[config.mk]
export PLATFORM = ihp-sg13g2
export DESIGN_NAME = vc_rr_arbiter
export DESIGN_NICKNAME = d
export VERILOG_FILES = /design/src/rtl/vc_rr_arbiter.sv
export SDC_FILE = /design/constraint.sdc
export NUM_CORES = 1
export LEC_CHECK = 0
export BUFFER_PORTS_ARGS = -buffer_cell sg13g2_buf_2
export CORE_AREA = 20 20 100 103
export DETAILED_ROUTE_END_ITERATION = 8
export DIE_AREA = 0 0 120 123
export GPL_ROUTABILITY_DRIVEN = 0
export GPL_TIMING_DRIVEN = 0
export HOLD_SLACK_MARGIN = 0.03
export MAX_ROUTING_LAYER = Metal4
export PLACE_DENSITY = 0.95
export SLEW_MARGIN = 10
export SYNTH_ARGS = -nofsm -noshare
export SYNTH_HDL_FRONTEND = slang
export SYNTH_SLANG_ARGS = --single-unit
[constraint.sdc]
create_clock -name clk -period 2.26 [get_ports clk]
set_input_delay 0.452 -clock clk [delete_from_list [all_inputs] [get_ports clk]]
set_output_delay 0.452 -clock clk [all_outputs]
set_load 0.02 [all_outputs]
[src/rtl/vc_rr_arbiter.sv]
// vc_rr_arbiter: round-robin mover from 4 input FIFOs to 4 output FIFOs routed by word[DW-1:DW-2]; ports: in_empty/in_data/in_pop, out_almost_full/out_full/out_push/out_data, state, idle, error
module vc_rr_arbiter #(
  parameter int DW = 10,
  parameter int RD_LATENCY = 2
) (
  input  logic            clk,
  input  logic            reset,
  input  logic [3:0]      in_empty,
  input  logic [4*DW-1:0] in_data,
  output logic [3:0]      in_pop,
  input  logic [3:0]      out_almost_full,
  input  logic [3:0]      out_full,
  output logic [3:0]      out_push,
  output logic [DW-1:0]   out_data,
  output logic [1:0]      state,
  output logic            idle,
  output logic            error
);
  typedef enum logic [1:0] {S_RESET, S_IDLE, S_ACTIVE, S_STALL} state_t;
  state_t state_q, state_d;
  logic [3:0] pop_q, pop_d, push_q, push_d, mask, elig;
  logic [1:0] ptr_q, ptr_d, pop_idx_q, pop_idx_d, dst, cand;
  logic [RD_LATENCY-1:0] pv_q, pv_d;
  logic [1:0] pi_q [RD_LATENCY];
  logic [1:0] pi_d [RD_LATENCY];
  logic [DW-1:0] data_q, data_d, word;
  logic err_q, err_d, any_af, any_elig, pipe_empty, grant_en, found;
  always_comb begin
    mask = pop_q;
    for (int k = 0; k < RD_LATENCY - 1; k++) mask |= pv_q[k] ? (4'b0001 << pi_q[k]) : 4'b0000;
    elig = ~in_empty & ~mask;
    any_elig = |elig;
    any_af = |out_almost_full;
    pipe_empty = ~|pop_q && ~|pv_q;
    grant_en = (state_q == S_ACTIVE || state_q == S_IDLE) && !any_af && any_elig;
    pop_d = '0;
    pop_idx_d = '0;
    ptr_d = ptr_q;
    found = 1'b0;
    cand = '0;
    for (int k = 0; k < 4; k++) begin
      cand = ptr_q + 2'(k);
      if (grant_en && !found && elig[cand]) begin
        found = 1'b1;
        pop_d[cand] = 1'b1;
        pop_idx_d = cand;
        ptr_d = cand + 2'd1;
      end
    end
    pv_d[0] = |pop_q;
    pi_d[0] = pop_idx_q;
    for (int k = 1; k < RD_LATENCY; k++) begin
      pv_d[k] = pv_q[k-1];
      pi_d[k] = pi_q[k-1];
    end
    word = in_data[int'(pi_q[RD_LATENCY-1])*DW +: DW];
    dst = word[DW-1:DW-2];
    push_d = '0;
    data_d = data_q;
    err_d = err_q;
    if (pv_q[RD_LATENCY-1]) begin
      if (out_full[dst]) err_d = 1'b1;
      else begin
        push_d[dst] = 1'b1;
        data_d = word;
      end
    end
    case (state_q)
      S_RESET:  state_d = S_IDLE;
      S_IDLE:   state_d = any_elig ? S_ACTIVE : S_IDLE;
      S_ACTIVE: state_d = any_af ? S_STALL : (!any_elig && pipe_empty) ? S_IDLE : S_ACTIVE;
      default:  state_d = (!any_af && any_elig) ? S_ACTIVE : S_IDLE;
    endcase
  end
  always_ff @(posedge clk) begin
    if (reset) begin
      state_q <= S_RESET;
      pop_q <= '0;
      pop_idx_q <= '0;
      ptr_q <= '0;
      pv_q <= '0;
      pi_q <= '{default: '0};
      push_q <= '0;
      data_q <= '0;
      err_q <= 1'b0;
    end else begin
      state_q <= state_d;
      pop_q <= pop_d;
      pop_idx_q <= pop_idx_d;
      ptr_q <= ptr_d;
      pv_q <= pv_d;
      pi_q <= pi_d;
      push_q <= push_d;
      data_q <= data_d;
      err_q <= err_d;
    end
  end
  assign in_pop = pop_q;
  assign out_push = push_q;
  assign out_data = data_q;
  assign state = state_q;
  assign idle = state_q == S_IDLE && pipe_empty;
  assign error = err_q;
endmodule

Word-level counts from Yosys, hierarchy flattened:

Index checks and enable logic that the tools add are counted.

* logic and storage cells: 116
* flip-flop bits (word level): 31

* muxes and demuxes: 41
* $add $sub $neg: 6
* order comparisons: 10
* shift operators: 2
* bitwise logic cells: 9
* equality and inequality tests: 2
* reduce and logical (&&, ||, !) cells: 35
* multipliers: 1

Operators with widths (number)
* $shiftx 40x7->10: 1
* $mux 2: 12
* $mux 4: 5
* $logic_and 1x1->1: 18
* $or 4x4->4: 4
* $lt 2x3->1 const B: 5
* $mux 1: 13
* $reduce_or 4->1: 3
* $bmux 1 s2: 5
* $demux 1 s2: 5
* $ge 2x1->1 const B: 5
* $add 2x1->2 const B: 4
* $not 4->4: 2
* $logic_not 1->1: 7
* $pmux 2 s3: 1
* $mul 2x3->5 const B: 1
* $add 2x2->2 const B: 2
* $and 4x4->4: 1
* $reduce_and 2->1: 2
* $reduce_bool 4->1: 1
* $shl 1x2->4 const A: 1
* $reduce_or 3->1: 1
* $eq 2x1->1 const B: 1
* $eq 2x2->1 const B: 1
* 4 further kinds: 5

Depth between registers and ports, before layout:

Gate-level depths: netlist of the first run.

* word-level depth: 21
* depth in mapped cells: 8
* mapped depth without buffers: 6

Worst setup path before layout of the first run:

OpenSTA, ideal clock, no wires.

* path type: input port to flip-flop
* from: input in_data[28]
* to: register data_q[8] (netlist: out_data[8])
* buffers on the path: 1
* arrival time: 1.349 ns
* cell stages on the path: 7
* slack: 0.795 ns
* setup time: 0.117 ns
* path through: mux4_1 > mux2_1 > or2_2 > nand2_2 > buf_8 > mux2_1 > and2_1

* longest elaborated chain between the ends: 5

Ends and longest elaborated chain
* from (decl): line 9 `input logic [4*DW-1:0] in_data,`
* $shiftx 40x7->10 (*): line 56 `word = in_data[int'(pi_q[RD_LATENCY-1])*DW +: DW];`
* $bmux 1 s2: line 62 `if (out_full[dst]) err_d = 1'b1;`
* $mux 1 (not written as such): line 62
* $not 1->1 (no line)
* $reduce_and 2->1 (no line)
* to (signal assigned): line 94 `data_q <= data_d;`
* to (decl): line 26 `logic [DW-1:0] data_q, data_d, word;`

Every way passes the cells marked *; elsewhere a longest branch is shown, timed or not. The select of a mux whose other input is x is not followed.
A chain may end at the register's enable or synchronous reset.

Worst setup path after layout of the first run:

* from: register pi_q[0] in the netlist's numbering
* to: register data_q[7] (netlist: out_data[7])

* longest elaborated chain between the ends: 6

Ends and longest elaborated chain
* from (decl): line 24 `logic [1:0] pi_q [RD_LATENCY];`
* from (signal assigned): line 92 `pi_q <= pi_d;`
* $mul 2x3->5 (*): line 56
* $shiftx 40x7->10 (*): line 56
* $bmux 1 s2: line 62
* $mux 1 (not written as such): line 62
* $not 1->1 (no line)
* $reduce_and 2->1 (no line)

Marked as above.

==> metrics list, run 1 <==
* Static leakage power: 144 nW
- Number of unique standard cell types used by synthesis: 32
- For this floorplan the total number of well-tap instances is 0.
- Measured along the x axis, the die boundary spans 120 microns.
* Clock latency of the later-clocked register in the worst-skew pair: 210 ps
- Cell type contributing the most total cell area after synthesis: sg13g2_dfrbpq_1
- From synthesis to final layout, the design area changed by 32.7%.
- Count of buffering cells on the critical path with inverters included: 4
- All-Layer GR Usage: 10.6%
* Data arrival at the endpoint of the critical path: 2230 ps
- The worst setup path is captured at a flop.
- Once the clock tree was built, the setup fixing pass inserted 0 buffers.
* Cells along the critical path: buf_16 -> buf_1 -> mux4_1 -> mux2_2 -> nand2b_2 -> nand2_2 -> buf_8 -> buf_1 -> mux2_1 -> and2_1
- Depth of the CTS H-tree: 3
* Number of standard-cell rows in the floorplan: 21
* Most repeated cell in the gate-level netlist after synthesis: sg13g2_dfrbpq_1
- The first global-routing pass estimated 12.4 mm of wire.
- Switching Share: 16.3%
* Number of vias per cell after detailed routing: 5.62
* Yosys warning total: 1
- VDD sags by at most 1.69 mV.
- Sorting the synthesized cells by area gives the leading types as sg13g2_dfrbpq_1 45%, sg13g2_mux4_1 11%, sg13g2_mux2_1 5.9%.
- Number of clock sinks seen by CTS: 31
* Synthesized cell area: 0.00336 sq mm
- Across the run, the number of max-cap violations was 0.
- Power Total: 1.13 mW
- In this design, the stage delay of the slowest critical-path cell is 410 ps.
- The die covers 0.0148 sq mm.
- Counting stages on the worst path, the most repeated cell is sg13g2_buf_1.
- In this run, CTS created clock tree buffers numbering 9.
- Fraction of power consumed by combinational cells: 9.4%
- The worst pin sits at a relative slew slack of 84.7%.
- CTS Root Buffer Type: sg13g2_buf_4
- The number of max-fanout violations in the final report came to 0.
- Antenna fix cells: 0
* Post-synth top area share: 45.2%
- Of all nets on the critical path, the largest fanout is 8.
- Summed over all layers, the global routing overflow is 0.
- Slowest stage cell on the critical path: sg13g2_mux4_1
- Register bit count reported by yosys: 31
- 76 I/O pins were placed.
- The initial utilization of the core area, before any placement, comes to 53.2%.
* Critical Path Source: pi_q[0]$_SDFF_PP0_
- In this design, the largest share of critical-path delay is due to multiplexers.
- For this block, the via count after detailed routing is 1737.
* Clock period minus final worst setup slack: 2120 ps
- Placed wire-length estimate: 6.75 mm
- For this run, design rule violations remaining after detail routing come to 0.
- Cell internal power was estimated by the tool at 0.948 mW.
* Power per cell area: 254 mW/mm^2
- Count of mapped cells out of synthesis: 185
- At the pin with the least slew margin, the transition time is 385 ps.
* Startpoint type of the worst setup path: flop
- Count of buffers inserted at the top-level ports: 75
- Setup violations remaining at the end of the flow were counted as 0.
- Fraction of final layout cells sized beyond drive strength 1: 30.1%
* Total net switching power: 0.184 mW
* Standard cell core area: 0.00633 sq mm
* Seq/Total Area, Yosys: 45.2%
* Violation count after the first detailed-route iteration: 124
- Outcome: completed
- Averaged over all synthesized cells, the footprint is 18.2 sq um.
- The count of nets left with antenna violations once routing finished came out at 0.
* Final routed wirelength across all metal layers: 8.10 mm
- Max-slew violation count: 0
- Static timing analysis puts the maximum clock frequency at 0.471 GHz.
- Post-cts gate resize count: 0
- Buffers from clock root to sink, at most: 2
- Number of antenna violations at the first check in global routing: 0
* CTS Hold Buffers Added: 0
- In this run the critical register-to-register path is launched from pi_q[0]$_SDFF_PP0_.
- Entering global routing, the biggest net connects 9 pins.
- Setup repair after global routing left no endpoint under its margin.
* Type of the worst min-delay path: flop to flop
- Summed over all failing endpoints, the final setup total negative slack is 0 ps.
* CTS tree: done
- Ratio of final minimum period to clock period: 94.0%
- In this run the vertical extent of the chip is 123 microns.
* Synth Flop Type: sg13g2_dfrbpq_1
- Via count of the first global-routing pass: 1801
- Critical path type: flop to flop
* Count of TritonRoute iterations in the first routing pass: 4
* Launch instance of the worst min-delay path: pop_idx_q[0]$_SDFF_PP0_
* Clock power frac: 24.2%
- Fin. Hold Viols: 0
- For the final database, setup skew stands at 6.03 ps.
* Data required, critical path: 2360 ps
* Share of power burned in registers: 66.4%
* Nets@finish: 364
- Clock-pin slew was measured on the worst setup and hold paths at 40 ps.
* Most frequent cells after synthesis: 31 x sg13g2_dfrbpq_1, 22 x sg13g2_nor2_1, 15 x sg13g2_nand2_1
- After detailed routing, the average wire length per cell comes to 26.2 microns.
-- logic make-up after synthesis --
family,Yosys count,synth area share (%)
buf+inv,15,4.75
mux,23,18.5
simple gates,89,23.4
flops,31,45.2
xor+xnor,1,0.432
other cells,1,0.216
compound gates,25,7.61
-- metal layers --
metal	vias to the layer above	global-route usage [%]	routed length, microns
Metal1	911	-	-
Metal2	782	20.8	4560
Metal3	44	11.0	3370
Metal4	0	0	168
Metal5	-	-	0
-- cell usage in the layout, fill, tap and decap left out, types with 4 or more instances in the layout --
| cell type | netlist | layout |
|---|---|---|
| sg13g2_nor3_1 | 8 | 8 |
| sg13g2_a21oi_1 | 6 | 6 |
| sg13g2_mux4_1 | 10 | 10 |
| sg13g2_dfrbpq_1 | 31 | 31 |
| sg13g2_inv_1 | 4 | 5 |
| sg13g2_nand3_1 | 5 | 5 |
| sg13g2_nor2_1 | 22 | 22 |
| sg13g2_nand4_1 | 4 | 4 |
| sg13g2_o21ai_1 | 11 | 11 |
| sg13g2_mux2_1 | 11 | 11 |
| sg13g2_tiehi | 1 | 31 |
| sg13g2_buf_4 | 0 | 9 |
| sg13g2_buf_2 | 2 | 77 |
| sg13g2_and2_1 | 14 | 14 |
| sg13g2_buf_1 | 7 | 16 |
| sg13g2_nor2b_1 | 8 | 8 |
| sg13g2_nand2_1 | 15 | 15 |
-- cell type report --
class	instances	area, sq um
Sequential cell	31	1520
Multi-Input combinational cell	138	1680
Fill cell	295	1860
Tie cell	31	225
Inverter	4	21.8
Timing Repair Buffer	84	746
Clock inverter	1	5.44
Clock buffer	9	131
Buffer	11	138
-- stage by stage --
step / utilization (%) / worst slack, ps / std cells / instance area [sq um] / hold slack (ps)
floorplan: - / 795 / 215 / 3580 / 246
global placement: 67.4 / 648 / 290 / 4260 / 248
detailed placement: 68.4 / 137 / 299 / 4330 / 252
CTS: 70.5 / 126 / 309 / 4460 / 261
global route: 70.5 / 41.9 / 309 / 4460 / 279
finish: 70.5 / 136 / 309 / 4460 / 259
-- power by group through the flow --
| stage | Sequential [mW] | Clock (mW) | Combinational, mW |
|---|---|---|---|
| global placement | 0.760 | 0 | 0.0970 |
| detailed placement | 0.760 | 0 | 0.103 |
| global route | 0.751 | 0.307 | 0.116 |
| CTS | 0.751 | 0.283 | 0.104 |
| floorplan | 0.761 | 0 | 0.0527 |
| finish | 0.752 | 0.274 | 0.106 |
-- worst paths after layout --
path / to / slack, ps / cells after the start
worst max-delay path: out_data[7]$_SDFFE_PP0P_ / 140 / 10
worst min register to register: pi_d[0]$_SDFF_PP0_ / 260 / 1
worst max register to register: out_data[7]$_SDFFE_PP0P_ / 140 / 10
worst min-delay path: pi_d[0]$_SDFF_PP0_ / 260 / 1
-- flip-flops by register name, summed over array words and instances (netlist names) --
signal,flops
state,2
out_push,4
pv_q,2
pi_q,2
pi_d,2
in_pop,4
pop_idx_q,2
out_data,10
ptr_q,2
error,1
No activity file was read; power rests on OpenSTA's default activity.
==> run 2: changes to the inputs <==
--- a/config.mk
+++ b/config.mk
@@ -6,9 +6,10 @@
 export NUM_CORES = 1
 export LEC_CHECK = 0
 export BUFFER_PORTS_ARGS = -buffer_cell sg13g2_buf_2
-export CORE_AREA = 20 20 100 103
+export CORE_AREA = 20 20 99 102
+export CTS_BUF_LIST = sg13g2_buf_2
 export DETAILED_ROUTE_END_ITERATION = 8
-export DIE_AREA = 0 0 120 123
+export DIE_AREA = 0 0 119 122
 export GPL_ROUTABILITY_DRIVEN = 0
 export GPL_TIMING_DRIVEN = 0
 export HOLD_SLACK_MARGIN = 0.03
==> constraint.sdc (replaced) <==
create_clock -name clk -period 2.7 [get_ports clk]
set_input_delay 0.54 -clock clk [delete_from_list [all_inputs] [get_ports clk]]
set_output_delay 0.54 -clock clk [all_outputs]
set_load 0.02 [all_outputs]
==> metrics list, run 2 (synthesis results as in run 1) <==
- Worst setup slack before clock tree synthesis: 578 ps
- Residual antenna-violating net count after detailed routing: 0
* Critical path type: flop to flop
* Initial Utilization: 56.5%
- The floorplan step defined a die boundary enclosing 0.0145 sq mm.
- Clock buffer count from CTS: 9
* Clock latency of the later-clocked register in the worst-skew pair: 240 ps
- The worst path needs 2140 ps of the cycle, external delays included.
- 76 I/O pins were placed.
- In the finished design, the share of the clock period the worst path needs comes to 79.1%.
* First-pass GRT wire length: 11.6 mm
- In this run the worst path has a maximum fanout of 8.
* Buffer count from post-CTS setup fixing: 0
- Buffers from clock root to sink, at most: 2
- Signed area change from the synthesized netlist to the final layout: 31.2%
* Power per cell area: 201 mW/mm^2
- Pin count of the biggest net entering global routing: 9
- Global routing used 11.2% of the available Metal3 tracks.
- Antenna fix cells: 0
* Internal portion of total power: 0.734 mW
* Worst slew margin: 84.1%
- The number of hold buffers added after CTS was 0.
* N_taps: 0
- Combinational logic is responsible for 10.0% of the overall power.
* Number of antenna violations at the first check in global routing: 0
- Setup repair after global routing missed its margin: no
- Setup violations remaining at the end of the flow were counted as 0.
- The routed layout has 1727 vias.
- Data arrival at the endpoint of the critical path: 2270 ps
- Gr ovfl total: 0
- Metal2 is the most crowded layer.
* Setup tns final: 0 ps
* Number of design rule violations left after detail routing: 0
- All-Layer GR Usage: 10.5%
- Max VDD drop: 2.86 mV
* Static leakage power: 124 nW
- Using the TritonRoute via totals, the vias-per-cell ratio works out to 5.59.
- Drt wl/cell: 24.9 microns
* Type of the worst min-delay path: flop to flop
- Max-fanout violation count: 0
- In the layout the commonest cells are 86 x sg13g2_buf_2, 31 x sg13g2_dfrbpq_1, 31 x sg13g2_tiehi.
* Violation count after the first detailed-route iteration: 98
- Clock power frac: 19.3%
- The register with the most flip-flops in the layout has 10 of them.
* Depth of the CTS H-tree: 3
- Wires add up to 7.71 mm.
- Worst Slack Setup Final: 564 ps
- Nets@finish: 364
* Number of clock sinks seen by CTS: 31
- The root buffer cell chosen for the clock tree is sg13g2_buf_2.
* Clock Pin Slew Worst Setup and Hold Paths: 50 ps
- Net switching is 17.1% of the power.
- Post-cts gate resize count: 0
- From left edge to right edge, the die measures 119 microns.
- The hold violation count in the final report was 0.
* Standard cell core area: 0.00595 sq mm
- Once detailed placement completed, the half-perimeter wirelength came to 6.48 mm.
* Metal4 GRT Util: 0.103%
* Share of power burned in registers: 70.7%
- The worst setup path is launched from a flop.
* Critical Path End Type: flop
- The number of pins exceeding their max-slew limit in the final report is 0.
* GR Layer Usage Metal2: 19.9%
- Outcome: completed
* Number of standard-cell rows in the floorplan: 20
- Buffers placed on the I/O ports in this run total 75.
- The analysis attributes to net switching a power of 0.152 mW.
- The post-route netlist has 30.1% of its cells at a drive strength greater than 1.
* Most common library cell in the layout ignoring fill and taps: sg13g2_buf_2
* Transition time at the pin with the least slew margin: 398 ps
* Via count of the first global-routing pass: 1776
- CTS tree: done
* Upper clock frequency limit: 0.468 GHz
- Max Cap Violations: 0
- The first detailed-routing pass ran for 4 iterations.
* Data required, critical path: 2830 ps
* Worst Clk Skew: 9.74 ps
- Chip Height: 122 microns
run 2: final timing paths:
check	startpoint	cells past startpoint	to	slack (ps)
worst max-delay path	pi_q[0]$_SDFF_PP0_	10	out_data[0]$_SDFFE_PP0P_	560
worst min-delay path	pop_idx_q[1]$_SDFF_PP0_	1	pi_d[1]$_SDFF_PP0_	270
worst max register to register	pi_q[0]$_SDFF_PP0_	10	out_data[0]$_SDFFE_PP0P_	560
worst min register to register	pop_idx_q[1]$_SDFF_PP0_	1	pi_d[1]$_SDFF_PP0_	270
run 2: layout make-up:
cell class / count / area [sq um]
tie: 31 / 225
multi-input combinational: 138 / 1680
sequential: 31 / 1520
inverter: 4 / 21.8
clock inverter: 1 / 5.44
timing repair buffer: 84 / 746
fill: 264 / 1540
clock buffer: 9 / 81.6
buffer: 11 / 138
run 2: critical path, cell delays in order (launching register included):
cell             delay, ps
sg13g2_dfrbpq_1        220
sg13g2_buf_16          100
sg13g2_buf_1           320
sg13g2_mux4_1          400
sg13g2_mux2_1          180
sg13g2_or2_2           170
sg13g2_nand2_2          40
sg13g2_buf_8            70
sg13g2_buf_1           200
sg13g2_mux2_1          230
sg13g2_and2_1           80
run 2: metrics by stage:
step	total power [mW]	hold slack (ps)	instances	util [%]	area, sq um
final	0.886	274	309	74.1	4410
after global routing	0.912	282	309	74.1	4410
after CTS	0.885	275	309	74.1	4410
after detailed placement	0.723	262	299	72.7	4330
after global placement	0.717	249	290	71.6	4260
after floorplan	0.681	246	215	-	3580
run 2: power by group through the flow:
stage	registers (mW)	clock network, mW	logic (mW)
5_1_grt	0.626	0.190	0.0961
3_3_place_gp	0.636	0	0.0812
3_5_place_dp	0.636	0	0.0868
6_report	0.627	0.171	0.0884
4_1_cts	0.627	0.171	0.0871
2_1_floorplan	0.637	0	0.0441
run 2: routing by layer:
layer	vias to the layer above	wire [microns]	share of wire [%]
Metal1	909	-	-
Metal2	762	4110	53
Metal3	56	3340	43
Metal4	0	256	3.3
Metal5	-	0	0
==> run 3: changes to the inputs <==
--- a/config.mk
+++ b/config.mk
@@ -6,15 +6,15 @@
 export NUM_CORES = 1
 export LEC_CHECK = 0
 export BUFFER_PORTS_ARGS = -buffer_cell sg13g2_buf_2
-export CORE_AREA = 20 20 99 102
+export CORE_AREA = 20 20 102 105
 export CTS_BUF_LIST = sg13g2_buf_2
 export DETAILED_ROUTE_END_ITERATION = 8
-export DIE_AREA = 0 0 119 122
+export DIE_AREA = 0 0 122 125
 export GPL_ROUTABILITY_DRIVEN = 0
 export GPL_TIMING_DRIVEN = 0
 export HOLD_SLACK_MARGIN = 0.03
 export MAX_ROUTING_LAYER = Metal4
-export PLACE_DENSITY = 0.95
+export PLACE_DENSITY = 0.91
 export SLEW_MARGIN = 10
 export SYNTH_ARGS = -nofsm -noshare
 export SYNTH_HDL_FRONTEND = slang
==> constraint.sdc (replaced) <==
create_clock -name clk -period 2 [get_ports clk]
set_input_delay 0.4 -clock clk [delete_from_list [all_inputs] [get_ports clk]]
set_output_delay 0.4 -clock clk [all_outputs]
set_load 0.02 [all_outputs]
==> metrics list, run 3 (synthesis results as in run 1) <==
* Share of power burned in registers: 70.6%
- Number of flip-flops under the largest register name: 10
- The number of max-fanout violations in the final report was 0.
* Post-Route Hold Slack: 265 ps
- The die covers 0.0153 sq mm.
* Upper clock frequency limit: 0.528 GHz
- Die boundary width: 122 microns
- Following the worst setup path forward leads to its endpoint at out_data[3]$_SDFFE_PP0P_.
- Number of antenna violations at the first check in global routing: 0
* Total net switching power: 0.207 mW
- Critical path type: flop to flop
- All-Layer GR Usage: 9.62%
* Critical Path Source: pi_q[0]$_SDFF_PP0_
- The worst hold path belongs to the class flop to flop.
- Fraction of power consumed by combinational cells: 9.9%
- Setup repair after global routing left no endpoint under its margin.
* Clock buffer count from CTS: 9
* Pin count of the biggest net entering global routing: 9
- Depth of the critical timing path with buffers and inverters included: 10
- Dividing total power by cell area gives a power density of 271 mW/mm^2.
- The final layout contains routed wiring with a total length of 7.69 mm.
- The clock network accounts for 19.5% of the total power.
- The initialized floorplan defines 21 standard-cell rows.
* Power Total: 1.20 mW
- Max-cap violations in this run came to 0.
* Standard cell core area: 0.00648 sq mm
* Fraction of final layout cells sized beyond drive strength 1: 30.3%
- Clock-pin slew was measured on the worst setup and hold paths at 50 ps.
* Signed area change from the synthesized netlist to the final layout: 31.5%
- Residual antenna-violating net count after detailed routing: 0
- Depth of the CTS H-tree: 3
- After detailed routing, the average wire length per cell comes to 24.8 microns.
- Slowest stage cell on the critical path: sg13g2_mux4_1
- Clock latency of the later-clocked register in the worst-skew pair: 250 ps
- For this design the static power due to leakage is 155 nW.
- First-pass GRT wire length: 11.4 mm
- The endpoint identified for the worst register-to-register timing path is out_data[3]$_SDFFE_PP0P_.
- The number of pins exceeding their max-slew limit in the final report came to 0.
- Gr ovfl total: 0
- Placement Cell Area: 0.00433 sq mm
* Chip Height: 125 microns
- For the worst flop-to-flop path, the logic depth is 10.
- Clock period minus final worst setup slack: 1890 ps
- Antenna fix cells: 0
- Fill cell total of the finished layout: 319
* Post-layout util: 68.3%
- Summing over every cut layer, the via total after detailed routing is 1681.
- Clock tree synthesis found a total of 31 sinks.
- Number of vias per cell after detailed routing: 5.42
* Internal portion of total power: 0.991 mW
- Startpoint type of the worst setup path: flop
- Via count of the first global-routing pass: 1708
* Worst slew margin: 89.5%
- Worst R2R Start: pi_q[0]$_SDFF_PP0_
- Data arrival at the endpoint of the critical path: 2030 ps
- In this run the clock root is driven by a sg13g2_buf_2.
- Count of TritonRoute iterations in the first routing pass: 4
- Switching Share: 17.2%
- Count of buffers inserted at the top-level ports: 75
- Critical Path End Type: flop
- The critical path goes through buf_16 -> buf_2 -> mux4_1 -> mux2_2 -> nand2b_2 -> nand2_2 -> buf_8 -> buf_1 -> mux2_1 -> and2_1.
* Count of buffering cells on the critical path with inverters included: 4
- Transition time at the pin with the least slew margin: 263 ps
- Ratio of final minimum period to clock period: 94.7%
- The worst register-to-register path has a setup slack of 110 ps.
- I/O pin total: 76
- The first routing iteration left 152 violations.
* Design area: 0.00442 sq mm
- Nets@finish: 365
- Initial Utilization: 51.9%
* Max VDD drop: 1.68 mV
* Maximum fanout count along the critical path: 8
- Outcome: completed
* Placed wire-length estimate: 6.40 mm
- Most used cells in the layout excluding fill and tap cells: 87 x sg13g2_buf_2, 31 x sg13g2_dfrbpq_1, 31 x sg13g2_tiehi
- Leaving out fill and tap cells, the most frequent cell in the layout is sg13g2_buf_2.
- Setup violations remaining at the end of the flow were counted as 0.
* N_taps: 0
* Buffers from clock root to sink, at most: 2
- Data required, critical path: 2130 ps
* Fin. Hold Viols: 0
- The clock arrives with 11.6 ps of skew.
- On the worst path, the slowest cell contributes a delay of 330 ps.
- Launch instance of the worst min-delay path: pop_idx_q[1]$_SDFF_PP0_
* Category of cells accounting for the largest share of critical-path delay: multiplexers
* CTS tree: done
* Number of design rule violations left after detail routing: 0
run 3: cell types whose count changed in the layout (fill, tap and decap cells not counted), sizes merged:
cell,delta
buf,+1
run 3: stage by stage:
step                std cells  setup TNS [ps]  worst slack [ps]
floorplan                 215               0               587
global placement          290               0               419
detailed placement        299            -743              -104
CTS                       309               0              39.4
global route              310               0              11.6
finish                    310               0               106
run 3: how the worst min path moves through the flow:
stage                               to  slack, ps  depth (start not counted)
floorplan           pi_d[0]$_SDFF_PP0_        250                          1
global placement    pi_d[0]$_SDFF_PP0_        250                          1
detailed placement  pi_d[0]$_SDFF_PP0_        250                          1
CTS                 pi_d[0]$_SDFF_PP0_        270                          1
global route        pi_d[1]$_SDFF_PP0_        270                          1
finish              pi_d[1]$_SDFF_PP0_        270                          1
run 3: power by group through the flow:
stage	Clock (mW)	Combinational, mW	Sequential, mW
global placement	0	0.110	0.858
floorplan	0	0.0596	0.860
detailed placement	0	0.116	0.859
CTS	0.239	0.117	0.845
global route	0.265	0.130	0.844
finish	0.234	0.119	0.845
run 3: area by class of cell:
cell class	instances	area, sq um	share of cell area (%)
tie	31	225	5.09
clock inverter	1	5.44	0.123
inverter	4	21.8	0.492
timing repair buffer	85	755	17.1
clock buffer	9	81.6	1.85
buffer	11	138	3.12
multi-input combinational	138	1680	37.9
sequential	31	1520	34.3
run 3: per-layer routing:
metal   routed length, microns  track usage (%)  vias up
Metal5                       0                -        -
Metal3                    3190             10.1       52
Metal4                     278            0.182        0
Metal2                    4220             18.4      717
Metal1                       -                -      912
run 3: repair_timing:
action                     CTS  global route
setup buffers                0             1
setup endpoints to repair    8             8
hold buffers                 0             0
gates cloned                 0             0
resized for setup            1             0
